<file path="src/rtl/hs32_mem_arbiter_pkg.sv">
`default_nettype none
// ----------------------------------------------------------------------------
// hs32_mem_arbiter_pkg : state and grant encodings for the memory arbiter
// Rev 1.0
// ----------------------------------------------------------------------------
package hs32_mem_arbiter_pkg;

  typedef enum logic [1:0] {
    ST_IDLE = 2'd0,
    ST_GF   = 2'd1,
    ST_GX   = 2'd2
  } state_t;

  localparam logic [1:0] c_GNT_NONE  = 2'b00;
  localparam logic [1:0] c_GNT_FETCH = 2'b01;
  localparam logic [1:0] c_GNT_EXEC  = 2'b10;

  // Bits needed to hold 0..max_val; never less than one bit.
  function automatic int cnt_width(input int max_val);
    return (max_val < 1) ? 1 : $clog2(max_val + 1);
  endfunction

endpackage
`default_nettype wire

</file>
<file path="src/rtl/hs32_mem_arbiter_if.sv">
`default_nettype none
// ----------------------------------------------------------------------------
// hs32_mem_arbiter_if : requester and memory-side signals of the arbiter
// Rev 1.0
// ----------------------------------------------------------------------------
interface hs32_mem_arbiter_if;

  logic        f_req;
  logic [31:0] f_addr;
  logic        f_rdy;
  logic        x_req;
  logic        x_rw;
  logic [31:0] x_addr;
  logic [31:0] x_dtw;
  logic        x_rdy;
  logic [31:0] dtr;
  logic        err;
  logic [1:0]  gnt;
  logic        m_req;
  logic        m_rw;
  logic [31:0] m_addr;
  logic [31:0] m_dtw;
  logic [31:0] m_dtr;
  logic        m_rdy;

  modport master (
    input  f_req, f_addr, x_req, x_rw, x_addr, x_dtw, m_dtr, m_rdy,
    output f_rdy, x_rdy, dtr, err, gnt, m_req, m_rw, m_addr, m_dtw
  );

  modport slave (
    output f_req, f_addr, x_req, x_rw, x_addr, x_dtw, m_dtr, m_rdy,
    input  f_rdy, x_rdy, dtr, err, gnt, m_req, m_rw, m_addr, m_dtw
  );

endinterface
`default_nettype wire

</file>
<file path="src/rtl/hs32_mem_arbiter.sv">
`default_nettype none
// ----------------------------------------------------------------------------
// hs32_mem_arbiter : shares the memory bus between fetch and execute, exec
// priority with a starvation guard for fetch and an optional bus watchdog.
// Rev 1.0
// ----------------------------------------------------------------------------
module hs32_mem_arbiter
  import hs32_mem_arbiter_pkg::*;
#(
  parameter int STARVE_MAX = 4,
  parameter int TIMEOUT    = 255
) (
  input  wire logic          clk,
  input  wire logic          reset,
  hs32_mem_arbiter_if.master bus
);

  localparam int              c_SW         = cnt_width(STARVE_MAX);
  localparam int              c_WW         = cnt_width(TIMEOUT);
  localparam logic [c_SW-1:0] c_STARVE_MAX = c_SW'(STARVE_MAX);
  localparam logic [c_WW-1:0] c_WDOG_LAST  = (TIMEOUT == 0) ? '0 : c_WW'(TIMEOUT - 1);
  localparam logic            c_WDOG_EN    = (TIMEOUT != 0);

  state_t          r_state,  w_state;
  logic            r_m_req,  w_m_req;
  logic            r_m_rw,   w_m_rw;
  logic [31:0]     r_m_addr, w_m_addr;
  logic [31:0]     r_m_dtw,  w_m_dtw;
  logic [1:0]      r_gnt,    w_gnt;
  logic [c_SW-1:0] r_starve, w_starve;
  logic [c_WW-1:0] r_wdog,   w_wdog;

  logic w_owned;
  logic w_done;
  logic w_timeout;
  logic w_finish;
  logic w_pick_fetch;

  assign w_owned      = (r_state != ST_IDLE);
  assign w_done       = w_owned && r_m_req && bus.m_rdy;
  // A memory response in the last watchdog cycle takes precedence over the abort.
  assign w_timeout    = c_WDOG_EN && w_owned && !w_done && (r_wdog == c_WDOG_LAST);
  assign w_finish     = w_done || w_timeout;
  assign w_pick_fetch = bus.f_req && (!bus.x_req || (r_starve == c_STARVE_MAX));

  always_ff @(posedge clk or posedge reset) begin
    if (reset) begin
      r_state  <= ST_IDLE;
      r_m_req  <= 1'b0;
      r_m_rw   <= 1'b0;
      r_m_addr <= '0;
      r_m_dtw  <= '0;
      r_gnt    <= c_GNT_NONE;
      r_starve <= '0;
      r_wdog   <= '0;
    end else begin
      r_state  <= w_state;
      r_m_req  <= w_m_req;
      r_m_rw   <= w_m_rw;
      r_m_addr <= w_m_addr;
      r_m_dtw  <= w_m_dtw;
      r_gnt    <= w_gnt;
      r_starve <= w_starve;
      r_wdog   <= w_wdog;
    end
  end

  always_comb begin
    w_state  = r_state;
    w_m_req  = r_m_req;
    w_m_rw   = r_m_rw;
    w_m_addr = r_m_addr;
    w_m_dtw  = r_m_dtw;
    w_gnt    = r_gnt;
    w_starve = r_starve;
    w_wdog   = r_wdog;

    case (r_state)
      ST_IDLE: begin
        w_wdog = '0;
        if (!bus.f_req) begin
          w_starve = '0;
        end
        if (bus.f_req || bus.x_req) begin
          w_m_req = 1'b1;
          if (w_pick_fetch) begin
            w_state  = ST_GF;
            w_gnt    = c_GNT_FETCH;
            w_m_addr = bus.f_addr;
            w_m_rw   = 1'b0;
            w_m_dtw  = '0;
            w_starve = '0;
          end else begin
            w_state  = ST_GX;
            w_gnt    = c_GNT_EXEC;
            w_m_addr = bus.x_addr;
            w_m_rw   = bus.x_rw;
            w_m_dtw  = bus.x_dtw;
            if (bus.f_req && (r_starve != c_STARVE_MAX)) begin
              w_starve = r_starve + 1'b1;
            end
          end
        end
      end
      ST_GF, ST_GX: begin
        if (w_finish) begin
          w_state = ST_IDLE;
          w_m_req = 1'b0;
          w_gnt   = c_GNT_NONE;
          w_wdog  = '0;
        end else begin
          w_wdog  = r_wdog + 1'b1;
        end
      end
      default: begin
        w_state = ST_IDLE;
        w_m_req = 1'b0;
        w_gnt   = c_GNT_NONE;
        w_wdog  = '0;
      end
    endcase
  end

  assign bus.f_rdy  = (r_state == ST_GF) && w_finish;
  assign bus.x_rdy  = (r_state == ST_GX) && w_finish;
  assign bus.err    = w_timeout;
  assign bus.dtr    = w_timeout ? 32'd0 : bus.m_dtr;
  assign bus.gnt    = r_gnt;
  assign bus.m_req  = r_m_req;
  assign bus.m_rw   = r_m_rw;
  assign bus.m_addr = r_m_addr;
  assign bus.m_dtw  = r_m_dtw;

`ifdef FORMAL
  // A requester must hold its request until served; the grant is never revoked.
  always_ff @(posedge clk) begin
    if (!reset) begin
      assert (!(bus.f_rdy && bus.x_rdy));
      if (bus.f_rdy) assert (r_state == ST_GF);
      if (bus.x_rdy) assert (r_state == ST_GX);
      if (r_state == ST_GF) assert (bus.f_req);
      if (r_state == ST_GX) assert (bus.x_req);
      if (r_m_req && !w_finish) assert (w_m_addr == r_m_addr && w_m_dtw == r_m_dtw && w_m_rw == r_m_rw);
    end
  end
`endif

endmodule
`default_nettype wire

</file>
<file path="src/flat_wrapper.sv">
// flat-port wrapper written by rule: the top's interface ports become plain ports
module hs32_mem_arbiter_flat import hs32_mem_arbiter_pkg::*;
#(
  parameter int STARVE_MAX = 4,
  parameter int TIMEOUT    = 255
)
  (clk, reset, bus_f_req, bus_f_addr, bus_x_req, bus_x_rw, bus_x_addr, bus_x_dtw, bus_m_dtr, bus_m_rdy, bus_f_rdy, bus_x_rdy, bus_dtr, bus_err, bus_gnt, bus_m_req, bus_m_rw, bus_m_addr, bus_m_dtw);
  hs32_mem_arbiter_if bus_i ();
  input  wire logic clk;
  input  wire logic reset;
  input wire logic [$bits(bus_i.f_req)-1:0] bus_f_req;
  input wire logic [$bits(bus_i.f_addr)-1:0] bus_f_addr;
  input wire logic [$bits(bus_i.x_req)-1:0] bus_x_req;
  input wire logic [$bits(bus_i.x_rw)-1:0] bus_x_rw;
  input wire logic [$bits(bus_i.x_addr)-1:0] bus_x_addr;
  input wire logic [$bits(bus_i.x_dtw)-1:0] bus_x_dtw;
  input wire logic [$bits(bus_i.m_dtr)-1:0] bus_m_dtr;
  input wire logic [$bits(bus_i.m_rdy)-1:0] bus_m_rdy;
  output wire logic [$bits(bus_i.f_rdy)-1:0] bus_f_rdy;
  output wire logic [$bits(bus_i.x_rdy)-1:0] bus_x_rdy;
  output wire logic [$bits(bus_i.dtr)-1:0] bus_dtr;
  output wire logic [$bits(bus_i.err)-1:0] bus_err;
  output wire logic [$bits(bus_i.gnt)-1:0] bus_gnt;
  output wire logic [$bits(bus_i.m_req)-1:0] bus_m_req;
  output wire logic [$bits(bus_i.m_rw)-1:0] bus_m_rw;
  output wire logic [$bits(bus_i.m_addr)-1:0] bus_m_addr;
  output wire logic [$bits(bus_i.m_dtw)-1:0] bus_m_dtw;
  assign bus_i.f_req = bus_f_req;
  assign bus_i.f_addr = bus_f_addr;
  assign bus_i.x_req = bus_x_req;
  assign bus_i.x_rw = bus_x_rw;
  assign bus_i.x_addr = bus_x_addr;
  assign bus_i.x_dtw = bus_x_dtw;
  assign bus_i.m_dtr = bus_m_dtr;
  assign bus_i.m_rdy = bus_m_rdy;
  assign bus_f_rdy = bus_i.f_rdy;
  assign bus_x_rdy = bus_i.x_rdy;
  assign bus_dtr = bus_i.dtr;
  assign bus_err = bus_i.err;
  assign bus_gnt = bus_i.gnt;
  assign bus_m_req = bus_i.m_req;
  assign bus_m_rw = bus_i.m_rw;
  assign bus_m_addr = bus_i.m_addr;
  assign bus_m_dtw = bus_i.m_dtw;
  hs32_mem_arbiter #(.STARVE_MAX(STARVE_MAX), .TIMEOUT(TIMEOUT)) u_core (.clk(clk), .reset(reset), .bus(bus_i));
endmodule
</file>
<file path="config.mk">
export PLATFORM = asap7
export DESIGN_NAME = hs32_mem_arbiter_flat
export DESIGN_NICKNAME = d
export VERILOG_FILES = /design/src/rtl/hs32_mem_arbiter_pkg.sv /design/src/rtl/hs32_mem_arbiter_if.sv /design/src/rtl/hs32_mem_arbiter.sv /design/src/flat_wrapper.sv
export SDC_FILE = /design/constraint.sdc
export NUM_CORES = 1
export LEC_CHECK = 0
export ABC_AREA = 1
export BUFFER_PORTS_ARGS = -buffer_cell BUFx2_ASAP7_75t_R
export CORE_ASPECT_RATIO = 0.7
export CORE_UTILIZATION = 49
export CORNER = TC
export CTS_BUF_LIST = BUFx8_ASAP7_75t_R BUFx16f_ASAP7_75t_R
export CTS_CLUSTER_SIZE = 14
export DETAILED_ROUTE_END_ITERATION = 10
export PLACE_DENSITY = 0.83
export RECOVER_POWER = 25
export REMOVE_ABC_BUFFERS = 1
export SYNTH_ARGS = -nofsm -noshare
export SYNTH_HDL_FRONTEND = slang
export SYNTH_SLANG_ARGS = --single-unit
</file>
<file path="constraint.sdc">
# times in ps, capacitances in fF
create_clock -name clk -period 344 [get_ports clk]
set_input_delay 17.2 -clock clk [delete_from_list [all_inputs] [get_ports clk]]
set_output_delay 17.2 -clock clk [all_outputs]
set_load 3 [all_outputs]
</file>
<file path="asap7_excerpts/config.mk">
# From asap7/config.mk (excerpt)
# The design's config.mk overrides what is set with ?=.
export DONT_USE_CELLS          = *x1p*_ASAP7* *xp*_ASAP7*
export DONT_USE_CELLS          += SDF* ICG*
export IO_PLACER_H             ?= M4
export IO_PLACER_V             ?= M5
export PLACE_DENSITY ?= 0.60
export MIN_ROUTING_LAYER       ?= M2
export MIN_CLK_ROUTING_LAYER   ?= M4
export MAX_ROUTING_LAYER       ?= M7
</file>
<file path="asap7_excerpts/tech.lef">
# From asap7/lef/asap7_tech_1x_201209.lef (excerpt)
LAYER M1
  TYPE ROUTING ;
  DIRECTION VERTICAL ;
  PITCH 0.036 ;
  WIDTH 0.018 ;
END M1
LAYER M2
  TYPE ROUTING ;
  DIRECTION HORIZONTAL ;
  WIDTH 0.018 ;
  PITCH 0.045 0.036 ;
END M2
LAYER M3
  TYPE ROUTING ;
  DIRECTION VERTICAL ;
  PITCH 0.036 ;
  WIDTH 0.018 ;
END M3
LAYER M4
  TYPE ROUTING ;
  DIRECTION HORIZONTAL ;
  PITCH 0.048 ;
  WIDTH 0.024 ;
END M4
LAYER M5
  TYPE ROUTING ;
  DIRECTION VERTICAL ;
  PITCH 0.048 ;
  WIDTH 0.024 ;
END M5
LAYER M6
  TYPE ROUTING ;
  DIRECTION HORIZONTAL ;
  PITCH 0.064 ;
  WIDTH 0.032 ;
END M6
LAYER M7
  TYPE ROUTING ;
  DIRECTION VERTICAL ;
  PITCH 0.064 ;
  WIDTH 0.032 ;
  TYPE ROUTING ;
  DIRECTION VERTICAL ;
END M7
# From asap7/lef/asap7sc7p5t_28_R_1x_220121a.lef (excerpt)
SITE asap7sc7p5t
  CLASS CORE ;
  SIZE 0.054 BY 0.270 ;
END asap7sc7p5t
</file>
<file path="asap7_excerpts/setRC.tcl">
# From asap7/setRC.tcl (excerpt)
# kohm/um and fF/um, for estimates until the routed wires are extracted.
set_layer_rc -layer M2 -resistance 4.62311E-02 -capacitance 1.84542E-01
set_layer_rc -layer M3 -resistance 3.63251E-02 -capacitance 1.53955E-01
set_layer_rc -layer M4 -resistance 2.03083E-02 -capacitance 1.89434E-01
set_layer_rc -layer M5 -resistance 1.93005E-02 -capacitance 1.71593E-01
set_layer_rc -layer M6 -resistance 1.18619E-02 -capacitance 1.76146E-01
set_layer_rc -layer M7 -resistance 1.25311E-02 -capacitance 1.47030E-01
set_wire_rc -signal -resistance 3.23151E-02 -capacitance 1.73323E-01
set_wire_rc -clock -resistance 5.13971E-02 -capacitance 1.44549E-01
</file>
<file path="asap7_excerpts/cells.lib">
/* Excerpt of the cell library that the flow read, with its values unchanged. It holds, for a
   selection of cell families, the type with the most total area after synthesis of the first run.
   Some cells of the worst setup path after synthesis of the first run are included. Some of that
   path's arcs have their delay table, with only the index points near the path's slews and loads.
   Further tables are examples, with their first few index points only. Units and nominal
   conditions, the same in each file, are given once. Other cells, attributes and tables are
   omitted. */
/* asap7/lib/NLDM/asap7sc7p5t_AO_RVT_TT_nldm_211120.lib.gz */
library (asap7sc7p5t_AO_RVT_TT_nldm_211120) {
  delay_model : table_lookup;
  capacitive_load_unit (1,ff);
  leakage_power_unit : "1pW";
  time_unit : "1ps";
  voltage_unit : "1V";
  nom_temperature : 25;
  nom_voltage : 0.7;
  operating_conditions (PVT_0P7V_25C) {
    process : 1;
    temperature : 25;
    voltage : 0.7;
  }
  cell (AO22x2_ASAP7_75t_R) {
    area : 0.1458;
    leakage_power () {
      value : 189.949;
    }
    pin (Y) {
      direction : output;
      function : "(A1 * A2) + (B1 * B2)";
    }
    pin (A1) {
      direction : input;
      capacitance : 0.510194;
      rise_capacitance : 0.510194;
      fall_capacitance : 0.509148;
    }
    pin (A2) {
      direction : input;
      capacitance : 0.558678;
      rise_capacitance : 0.552116;
      fall_capacitance : 0.558678;
    }
    pin (B1) {
      direction : input;
      capacitance : 0.546109;
      rise_capacitance : 0.546109;
      fall_capacitance : 0.537744;
    }
    pin (B2) {
      direction : input;
      capacitance : 0.584891;
      rise_capacitance : 0.584861;
      fall_capacitance : 0.584891;
    }
  }
}
/* asap7/lib/NLDM/asap7sc7p5t_INVBUF_RVT_TT_nldm_220122.lib.gz */
library (asap7sc7p5t_INVBUF_RVT_TT_nldm_211120) {
  lu_table_template (delay_template_7x7_x1) {
    variable_1 : input_net_transition;
    variable_2 : total_output_net_capacitance;
  }
  cell (BUFx3_ASAP7_75t_R) {
    area : 0.08748;
    pin (Y) {
      direction : output;
      function : "A";
      timing () {
        related_pin : "A";
        timing_sense : positive_unate;
        timing_type : combinational;
        cell_rise (delay_template_7x7_x1) {
          index_1 ("20, 40");
          index_2 ("5.76, 11.52");
          values ( \
            "26.961, 34.7612", \
            "32.3295, 40.228" \
          );
        }
      }
    }
    pin (A) {
      direction : input;
      capacitance : 0.62959;
      rise_capacitance : 0.62959;
      fall_capacitance : 0.629566;
    }
  }
  cell (INVx1_ASAP7_75t_R) {
    area : 0.04374;
    leakage_power () {
      value : 51.1588;
    }
    pin (Y) {
      direction : output;
      function : "!A";
    }
    pin (A) {
      direction : input;
      capacitance : 0.619928;
      rise_capacitance : 0.619928;
      fall_capacitance : 0.619647;
    }
  }
  cell (INVx2_ASAP7_75t_R) {
    area : 0.05832;
    pin (Y) {
      direction : output;
      function : "!A";
      timing () {
        related_pin : "A";
        timing_sense : negative_unate;
        timing_type : combinational;
        cell_rise (delay_template_7x7_x1) {
          index_1 ("20, 40");
          index_2 ("1.44, 2.88, 5.76, 11.52");
          values ( \
            "11.0707, 14.8192, 20.7805, 32.1129", \
            "14.8689, 20.0835, 27.8112, 39.6002" \
          );
        }
      }
    }
    pin (A) {
      direction : input;
      capacitance : 1.19281;
      rise_capacitance : 1.19281;
      fall_capacitance : 1.19161;
    }
  }
}
/* asap7/lib/NLDM/asap7sc7p5t_SEQ_RVT_TT_nldm_220123.lib */
library (asap7sc7p5t_SEQ_RVT_TT_nldm_220123) {
  lu_table_template (delay_template_7x7) {
    variable_1 : input_net_transition;
    variable_2 : total_output_net_capacitance;
  }
  power_lut_template (passive_power_template_7x1) {
    variable_1 : input_transition_time;
  }
  cell (DFFASRHQNx1_ASAP7_75t_R) {
    area : 0.37908;
    leakage_power () {
      value : 288.555;
    }
    pin (QN) {
      direction : output;
      function : "IQN";
      timing () {
        related_pin : "CLK";
        timing_sense : non_unate;
        timing_type : rising_edge;
        cell_fall (delay_template_7x7) {
          index_1 ("5, 10, 20");
          index_2 ("2.88, 5.76, 11.52");
          values ( \
            "67.2161, 80.6453, 102.26", \
            "68.9454, 82.3745, 103.994", \
            "72.3062, 85.7377, 107.359" \
          );
        }
      }
    }
    pin (CLK) {
      direction : input;
      capacitance : 0.462899;
      rise_capacitance : 0.462899;
      fall_capacitance : 0.461096;
      internal_power () {
        when : "(!D * !RESETN * !SETN * !QN)";
        rise_power (passive_power_template_7x1) {
          index_1 ("5, 10");
          values ( \
            "0.267014, 0.264108" \
          );
        }
      }
    }
    pin (D) {
      direction : input;
      capacitance : 0.561679;
      rise_capacitance : 0.561679;
      fall_capacitance : 0.558755;
    }
    pin (RESETN) {
      direction : input;
      capacitance : 0.73979;
      rise_capacitance : 0.73979;
      fall_capacitance : 0.737324;
    }
    pin (SETN) {
      direction : input;
      capacitance : 1.07945;
      rise_capacitance : 1.07724;
      fall_capacitance : 1.07945;
    }
    ff (IQN,IQNN) {
      clear : "!SETN";
      clocked_on : "CLK";
      next_state : "!D";
      preset : "!RESETN";
    }
  }
}
/* asap7/lib/NLDM/asap7sc7p5t_SIMPLE_RVT_TT_nldm_211120.lib.gz */
library (asap7sc7p5t_SIMPLE_RVT_TT_nldm_211120) {
  lu_table_template (delay_template_7x7_x1) {
    variable_1 : input_net_transition;
    variable_2 : total_output_net_capacitance;
  }
  power_lut_template (power_template_7x7_x1) {
    variable_1 : input_transition_time;
    variable_2 : total_output_net_capacitance;
  }
  cell (NAND2x1_ASAP7_75t_R) {
    area : 0.08748;
    pin (Y) {
      direction : output;
      function : "(!A) + (!B)";
      timing () {
        related_pin : "B";
        timing_sense : negative_unate;
        timing_type : combinational;
        cell_fall (delay_template_7x7_x1) {
          index_1 ("10, 20, 40");
          index_2 ("0.72, 1.44");
          values ( \
            "8.14373, 10.2745", \
            "10.2158, 13.1088", \
            "12.9037, 16.8992" \
          );
        }
      }
    }
    pin (A) {
      direction : input;
      capacitance : 0.990183;
      rise_capacitance : 0.990183;
      fall_capacitance : 0.953971;
    }
    pin (B) {
      direction : input;
      capacitance : 0.990331;
      rise_capacitance : 0.988843;
      fall_capacitance : 0.990331;
    }
  }
  cell (NOR2x1_ASAP7_75t_R) {
    area : 0.08748;
    leakage_power () {
      value : 82.0628;
    }
    pin (Y) {
      direction : output;
      function : "(!A * !B)";
      internal_power () {
        related_pin : "B";
        rise_power (power_template_7x7_x1) {
          index_1 ("5, 10");
          index_2 ("0.72, 1.44, 2.88");
          values ( \
            "0.228081, 0.232551, 0.235763", \
            "0.22085, 0.227728, 0.229636" \
          );
        }
      }
    }
    pin (A) {
      direction : input;
      capacitance : 1.00136;
      rise_capacitance : 0.963743;
      fall_capacitance : 1.00136;
    }
    pin (B) {
      direction : input;
      capacitance : 1.01718;
      rise_capacitance : 1.01718;
      fall_capacitance : 1.01471;
    }
  }
  cell (NOR2x2_ASAP7_75t_R) {
    area : 0.1458;
    pin (Y) {
      direction : output;
      function : "(!A * !B)";
      timing () {
        related_pin : "A";
        timing_sense : negative_unate;
        timing_type : combinational;
        cell_fall (delay_template_7x7_x1) {
          index_1 ("40, 80");
          index_2 ("2.88, 5.76");
          values ( \
            "21.9103, 27.9938", \
            "29.2631, 37.7358" \
          );
        }
      }
    }
    pin (A) {
      direction : input;
      capacitance : 1.93079;
      rise_capacitance : 1.86264;
      fall_capacitance : 1.93079;
    }
    pin (B) {
      direction : input;
      capacitance : 2.05083;
      rise_capacitance : 2.05083;
      fall_capacitance : 2.04352;
    }
  }
}
</file>
# Use of the excerpt's cells after synthesis of the first run
[synth_cells_by_type]
columns = ["cell_type", "n", "total_area_um2"]
rows = [
  ["DFFASRHQNx1", 79, 29.947],
  ["NOR2x1", 89, 7.786],
  ["INVx1", 140, 6.124],
  ["AO22x2", 33, 4.811],
  ["NAND2x1", 40, 3.499],
  ["BUFx3", 6, 0.525],
  ["NOR2x2", 1, 0.146],
  ["INVx2", 1, 0.058],
  ["other types (14)", 109, 11.649],
  ["total", 498, 64.546],
]

# Slew, load and delay along the worst setup path after synthesis of the first run
# OpenSTA, ideal clock, no wires.
[synth_path_start]
path_type = "flip-flop to flip-flop"
launch_clk_at_ps = 0.0
[synth_arcs]
columns = ["cell_type", "pins", "edges", "input_transition_ps", "fanout", "output_load_fF", "arc_delay_ps"]
rows = [
  ["DFFASRHQNx1", "CLK to QN", "rise to fall", 0.0, 4, 4.34, 72.3],
  ["NAND2x2", "A to Y", "fall to rise", 47.4, 9, 9.77, 42.7],
  ["NOR2x2", "A to Y", "rise to fall", 55.5, 4, 3.27, 25.7],
  ["INVx2", "A to Y", "fall to rise", 26.6, 7, 4.34, 19.9],
  ["BUFx2", "A to Y", "rise to rise", 24.6, 10, 5.49, 32.3],
  ["BUFx3", "A to Y", "rise to rise", 27.9, 10, 10.02, 34.9],
  ["NAND2x1", "B to Y", "rise to fall", 33.5, 1, 1.25, 14.7],
  ["OAI21x1", "B to Y", "fall to rise", 17.1, 1, 0.56, 8.9],
]
[synth_path_end]
arrival_time_ps = 251.4
required_ps = 319.7
setup_slack_ps = 68.3

==> results of run 1 <==
==> power by group <==
| group | internal (mW) | total, mW | switching, mW |
|---|---|---|---|
| Combinational | 0.403 | 0.908 | 0.505 |
| Sequential | 0.423 | 0.485 | 0.0619 |
| Clock | 0.108 | 0.213 | 0.106 |
| Total | 0.934 | 1.61 | 0.673 |
==> logic make-up after synthesis <==
family,synth area share [%]
flops,46.4
xor+xnor,2.48
other cells,0.0678
compound gates,16.5
simple gates,21.9
buf+inv,12.6
==> cell type report <==
class	count	area (sq um)	area share, %
Clock buffer	10	1.75	1.78
Tap cell	70	2.04	2.07
Sequential cell	79	29.9	30.4
Inverter	141	6.20	6.29
Tie cell	79	3.46	3.51
Multi-Input combinational cell	254	26.4	26.8
Clock inverter	6	0.539	0.548
Timing Repair Buffer	379	28.1	28.6
==> cell usage in the layout (no fill, tap or decap) <==
cell type	count
BUFx2	365
INVx1	139
NOR2x1	89
DFFASRHQNx1	79
TIEHIx1	79
NAND2x1	40
AO22x2	33
AOI21x1	25
OR3x1	22
OAI21x1	15
AO21x1	12
BUFx8	10
BUFx3	10
XNOR2x2	6
XOR2x2	4
INVx5	3
BUFx6f	3
NAND2x2	2
INVx2	2
NAND3x1	2
AND3x1	2
INVx3	2
NOR2x2	1
OAI22x1	1
INVx4	1
BUFx10	1
==> worst register-to-register path, stage delays in order (launching register included) <==
cell,delay (ps)
DFFASRHQNx1,76
NAND2x2,19
BUFx3,28
NOR2x2,15
INVx2,14
BUFx6f,35
OR3x1,93
NAND2x1,12
BUFx2,19
==> worst paths after layout <==
check	startpoint	slack [ps]	to
max reg2reg	u_core.bus.gnt[1]	16	u_core.bus.m_addr[30]
min reg2reg	u_core.bus.m_dtw[26]	70	u_core.bus.m_dtw[26]
min in group asynchronous	reset	55	u_core.r_wdog[2]
max	u_core.bus.gnt[1]	14	bus_dtr[12]
min	bus_f_req	2	u_core.bus.gnt[0]
max in group asynchronous	reset	102	u_core.bus.m_addr[29]
==> routing by layer <==
| layer | wire length, um | global-route usage [%] | vias up |
|---|---|---|---|
| M4 | 313 | 6.39 | 123 |
| M3 | 787 | 22.3 | 579 |
| M6 | 0 | 0 | 0 |
| M7 | 0 | 0 | - |
| M1 | - | - | 2289 |
| M2 | 552 | 25.3 | 3014 |
| M5 | 104 | 3.94 | 0 |
==> metrics by stage <==
step / setup WS (ps) / hold WS [ps] / cells
2_1_floorplan: -238 / 23.6 / 553
6_report: 13.9 / 1.73 / 1018
3_3_place_gp: 53.0 / 40.2 / 866
4_1_cts: 8.29 / 0.00498 / 1010
5_1_grt: 1.36 / 0.113 / 1018
3_5_place_dp: 48.5 / 40.4 / 866
==> state kept, by name (all words and copies together) (netlist names) <==
register,count
u_core.bus.m_addr,32
u_core.bus.m_rw,1
u_core.bus.m_dtw,32
u_core.r_starve,3
u_core.bus.m_req,1
u_core.r_wdog,8
u_core.bus.gnt,2
==> timing repair <==
action	in CTS	in global routing
endpoints found under the setup margin	32	28
endpoints found under the hold margin	81	2
pin swaps	1	1
hold buffers	126	2
resized for setup	0	3
setup buffers	2	6
==> key figures, run 1 <==
Drt
  • Total Wirelength: 1760 um
  • Drt wl/cell: 1.73 um
  • Residual DRC: 0
  • Routed Antenna Nets: 0
  • Via-per-instance ratio: 5.90
  • Detailed Routing Iterations Pass 1: 4
  • DRT iter0 DRCs: 142
  • Routed vias: 6005

Yosys
  • Sequential-to-total area share from yosys stat: 46.4%
  • Synth top area cells: DFFASRHQNx1, NOR2x1, INVx1, AO22x2, NAND2x1
  • Most instantiated cells after synthesis: INVx1, NOR2x1, DFFASRHQNx1, NAND2x1, AO22x2
  • Synth Instances: 498
  • Syn avg cell area: 0.130 sq um
  • Yosys top cell area share: 46.4%
  • Top_reg_cell synth: DFFASRHQNx1
  • Yosys Warn Count: 1
  • Cell Area, Synth: 64.5 sq um
  • Share of flip-flops with an asynchronous set or reset: 100%
  • Cell with the most instances after synthesis: INVx1
  • Post-synth top area cell: DFFASRHQNx1
  • Yosys cell types: 22
  • Post-synthesis register bit count: 79

Die
  • Height of the die: 11.6 um
  • Die area: 182 sq um
  • Starting Density: 50.0%
  • Site Rows: 35
  • Ports: 237
  • Core Region: 129 sq um
  • Die Wd: 15.7 um

STA
  • Worst Skew: 3.59 ps
  • Fin. Hold Viols: 0
  • F_max: 3030 MHz
  • Worst rel slew slack: 6.31%
  • Max Slew Vio Count: 0
  • Final setup viols: 0
  • Worst Tran Pin Value: 300 ps
  • Setup Total Neg Slack: 0 ps
  • RSZ-0062 raised after global routing: false
  • Post-route minimum period: 330 ps
  • Fin crit share: 96.0%

Finish
  • # fillers: 568
  • Final Net Count: 1077
  • Diode count: 0
  • Layout area overhead: 52.6%
  • Final Util: 76.3%
  • Final Cell Area: 98.5 sq um
  • Proportion of layout cells with a drive suffix above 1: 46.7%

Setup path
  • Most used cell, CP: NOR2x1
  • Slowest cell on the critical path: DFFASRHQNx1
  • Crit-path leading delay family: simple AND/OR/NAND/NOR gates
  • Required @ worst endpoint: 327 ps
  • Startpoint types: flip-flop
  • Slowest stage delay, CP: 78 ps
  • CP Depth: 7
  • Buf+Inv Stages, Crit Path: 2
  • Crit-path max FO: 33
  • Critical Path, Cell by Cell: NAND2x2 -> NAND2x1 -> NOR2x1 -> AND3x1 -> BUFx10 -> NOR2x1 -> BUFx2
  • CP arrival: 313 ps
  • Crit. End Element: output port
  • Critical path type: reg2out
  • FF-to-FF path depth: 8

Clock network
  • H-tree Lvls: 3
  • CTS root buf: BUFx8
  • CTS tree: built
  • Longest Clk Path Bufs: 2
  • Clock sinks: 79
  • Clk Latency, worst-skew pair: 54 ps
  • Clock-pin slew on the worst setup and hold paths: 18 ps
  • CTS Buf Count: 9

Global route
  • Overflow after GRT: 0
  • Tot GR Track Use: 11.7%
  • Number of global-route vias before repair: 5860
  • Largest net degree at the start of global routing: 77
  • First-pass GRT wire length: 2780 um

Placed design
  • RD Place Congestion: 0.588
  • Detail Placement HPWL: 1210 um
  • Area after DPL: 86.2 sq um
  • Port Buffers: 236

Power and ir drop
  • VDD IR max: 5900 uV
  • Total power: 1.61 mW
  • Pleak: 67.2 nW
  • Pwr/cell area: 16300 nW/um^2

Outcome
  • Outcome: complete, no violations

Min path
  • WHS Path Cells: 3
  • Worst min-delay path class: in2reg

Job
  • Max Cap Violations: 0
No activity file was read; power rests on OpenSTA's default activity.
==> inputs of run 2 (changes only) <==
- GPL_ROUTABILITY_DRIVEN: unset -> 1
- clock period: 344 -> 360 ps (I/O delays scaled with it)
==> run 2 against run 1 <==
Compared with the run above: flip-flop and latch count did not move; hold slack got worse by 1.3 ps; register-to-register slack improved by 23 ps; global-route usage fell by 0.051 points; via count fell by 1.1%; first-iteration DRC count fell by 27%; critical path depth rose by 1; final cell count fell by 0.88%; non-clock buffer count fell by 9; sequential power fell by 4.3%; sequential share of layout area rose by 0.27 points; die area did not move.
==> key figures, run 2 (synthesized netlist as in run 1, its figures left out) <==
Outcome
  • Outcome: complete, no violations

Clock network
  • CTS root buf: BUFx8
  • CTS tree: built
  • Clk Latency, worst-skew pair: 54 ps (about the same)
  • Post-cts sizing count: 0 (unchanged)
  • H-tree Lvls: 3 (unchanged)
  • Longest Clk Path Bufs: 2 (unchanged)
  • Clock sinks: 79 (unchanged)
  • Clock-pin slew on the worst setup and hold paths: 18 ps (about the same)
  • CTS Buf Count: 9 (unchanged)

Power and ir drop
  • Switching Share: 42.0% (+0.18 points)
  • Clock group share of total power: 13.4% (about the same)
  • Sw Pwr: 0.639 mW (-4.9%)
  • Total power: 1.52 mW (-5.3%)
  • Sequential power share: 30.5% (+0.3 points)
  • Pwr/cell area: 15600 nW/um^2 (-4.5%)
  • P_int: 0.882 mW (-5.6%)
  • VDD IR max: 5250 uV (-11%)
  • Logic pwr share: 56.0% (-0.5 points)
  • Pleak: 65.7 nW (-2.2%)

Die
  • Core Region: 129 sq um (unchanged)
  • Height of the die: 11.6 um (unchanged)
  • Die area: 182 sq um (unchanged)
  • Die Wd: 15.7 um (unchanged)
  • Ports: 237 (unchanged)
  • Site Rows: 35 (unchanged)
  • Starting Density: 50.0% (unchanged)

Finish
  • Most frequent cells in the layout: BUFx2, INVx1, NOR2x1, DFFASRHQNx1, TIEHIx1
  • Final Net Count: 1068 (-0.84%)
  • Area of the multi-input gates: 26.4 sq um (unchanged)
  • Commonest non-fill, non-tap cell in the layout: BUFx2
  • # fillers: 580 (+2.1%)
  • Final cell count without fillers: 1009 (-0.88%)
  • Layout area overhead: 51.2%
  • Diode count: 0 (unchanged)
  • Register Area: 29.9 sq um (unchanged)
  • Proportion of layout cells with a drive suffix above 1: 46.1% (-0.62 points)

Min path
  • Worst min-delay path class: in2reg

Setup path
  • Slowest stage delay, CP: 73 ps (-5 ps)
  • Required @ worst endpoint: 342 ps (+15 ps)
  • CP arrival: 323 ps (+10 ps)
  • Critical Path, Cell by Cell: INVx1 -> NOR2x1 -> NAND2x1 -> INVx1 -> AND3x1 -> BUFx6f -> NOR2x1 -> BUFx2
  • Startpoint types: flip-flop
  • Crit. End Element: output port
  • Critical path type: reg2out
  • Crit-path max FO: 33 (unchanged)
  • Slowest cell on the critical path: DFFASRHQNx1

STA
  • Max Slew Vio Count: 0 (unchanged)
  • Post-route minimum period: 341 ps
  • Setup Total Neg Slack: 0 ps (unchanged)
  • Worst rel slew slack: 8.11% (+1.8 points)
  • RSZ-0062 raised after global routing: false
  • Final setup viols: 0 (unchanged)
  • Worst Skew: 3.69 ps (+0.0965 ps)
  • Worst Tran Pin Value: 294 ps (-5.78 ps)
  • Fin crit share: 94.8%
  • Fin. Hold Viols: 0 (unchanged)
  • Min setup slack post-route: 18.7 ps (+4.77 ps)
  • F_max: 2930 MHz

Placed design
  • RD Place Congestion: 0.595 (+1.2%)
  • Detail Placement HPWL: 1210 um (about the same)
  • Port Buffers: 236 (unchanged)
  • Place WS: 67.4 ps (+18.9 ps)
  • Post-Place Cells: 866 (unchanged)

Drt
  • Detailed Routing Iterations Pass 1: 4 (unchanged)
  • Total Wirelength: 1760 um (unchanged)
  • Via-per-instance ratio: 5.89 (-0.18%)
  • Residual DRC: 0 (unchanged)
  • Routed vias: 5941 (-1.1%)
  • DRT iter0 DRCs: 104 (-27%)
  • Routed Antenna Nets: 0 (unchanged)
  • Drt wl/cell: 1.74 um (+0.89%)

Global route
  • Tot GR Track Use: 11.7% (-0.051 points)
  • First-pass GRT wire length: 2760 um (-0.58%)
  • Number of global-route vias before repair: 5784 (-1.3%)
  • Overflow after GRT: 0 (unchanged)
  • Largest net degree at the start of global routing: 79 (+2.6%)

Job
  • Max Cap Violations: 0 (unchanged)
-- run 2: cell types whose count changed in the layout (fill, tap and decap cells not counted), sizes merged --
cell	change
BUF	-9
-- run 2: power groups by stage --
stage / clock [mW] / sequential [mW] / combinational [mW]
finish: 0.204 / 0.464 / 0.852
global route: 0.212 / 0.471 / 0.889
CTS: 0.205 / 0.464 / 0.838
detailed placement: 0 / 0.470 / 0.750
global placement: 0 / 0.468 / 0.743
floorplan: 0 / 0.463 / 0.547
-- run 2: repair_timing --
item,4_1_cts,5_1_grt
setup buffers,0,2
endpoints found under the setup margin,0,28
hold buffers,117,8
endpoints found under the hold margin,92,8
-- run 2: critical path: cells and delay by family (launching register included) --
kind                   cells  cell delay [ps]
DFF                        1               73
and+or+nand+nor            4               80
buffers and inverters      4              104
-- run 2: final timing paths --
check | slack [ps] | from | cells past startpoint | to
setup / recovery | 19 | u_core.r_wdog[0] | 8 | bus_dtr[5]
hold / removal | 0.5 | bus_f_req | 3 | u_core.r_starve[0]
setup reg to reg | 39 | u_core.bus.gnt[1] | 8 | u_core.bus.m_addr[8]
hold reg to reg | 71 | u_core.bus.m_dtw[18] | 2 | u_core.bus.m_dtw[18]
max in group asynchronous | 114 | reset | 4 | u_core.bus.m_dtw[12]
min in group asynchronous | 52 | reset | 3 | u_core.r_wdog[3]
-- run 2: per-stage QoR --
step	util [%]	instance area [sq um]	hold WS, ps
2_1_floorplan	-	66.0	24.4
3_3_place_gp	66.7	86.1	41.0
3_5_place_dp	66.7	86.1	41.2
4_1_cts	75.1	96.9	0.00735
5_1_grt	75.6	97.6	-0.135
6_report	75.6	97.6	0.458
-- run 2: layer usage --
layer	vias to the layer above	GRT usage, %	wire [um]
M7	-	0	0
M6	0	0	0
M5	0	3.91	107
M4	132	6.46	288
M3	557	22.3	793
M2	2981	25.0	568
M1	2271	-	-
-- run 2: area by class of cell --
type                    instances  share of cell area (%)
clock buffers                  10                    1.79
flip-flops and latches         79                    30.7
multi-input cells             254                    27.1
clock inverters                 6                   0.553
tie cells                      79                    3.54
repair buffers                370                    27.9
inverters                     141                    6.33
well taps                      70                    2.09
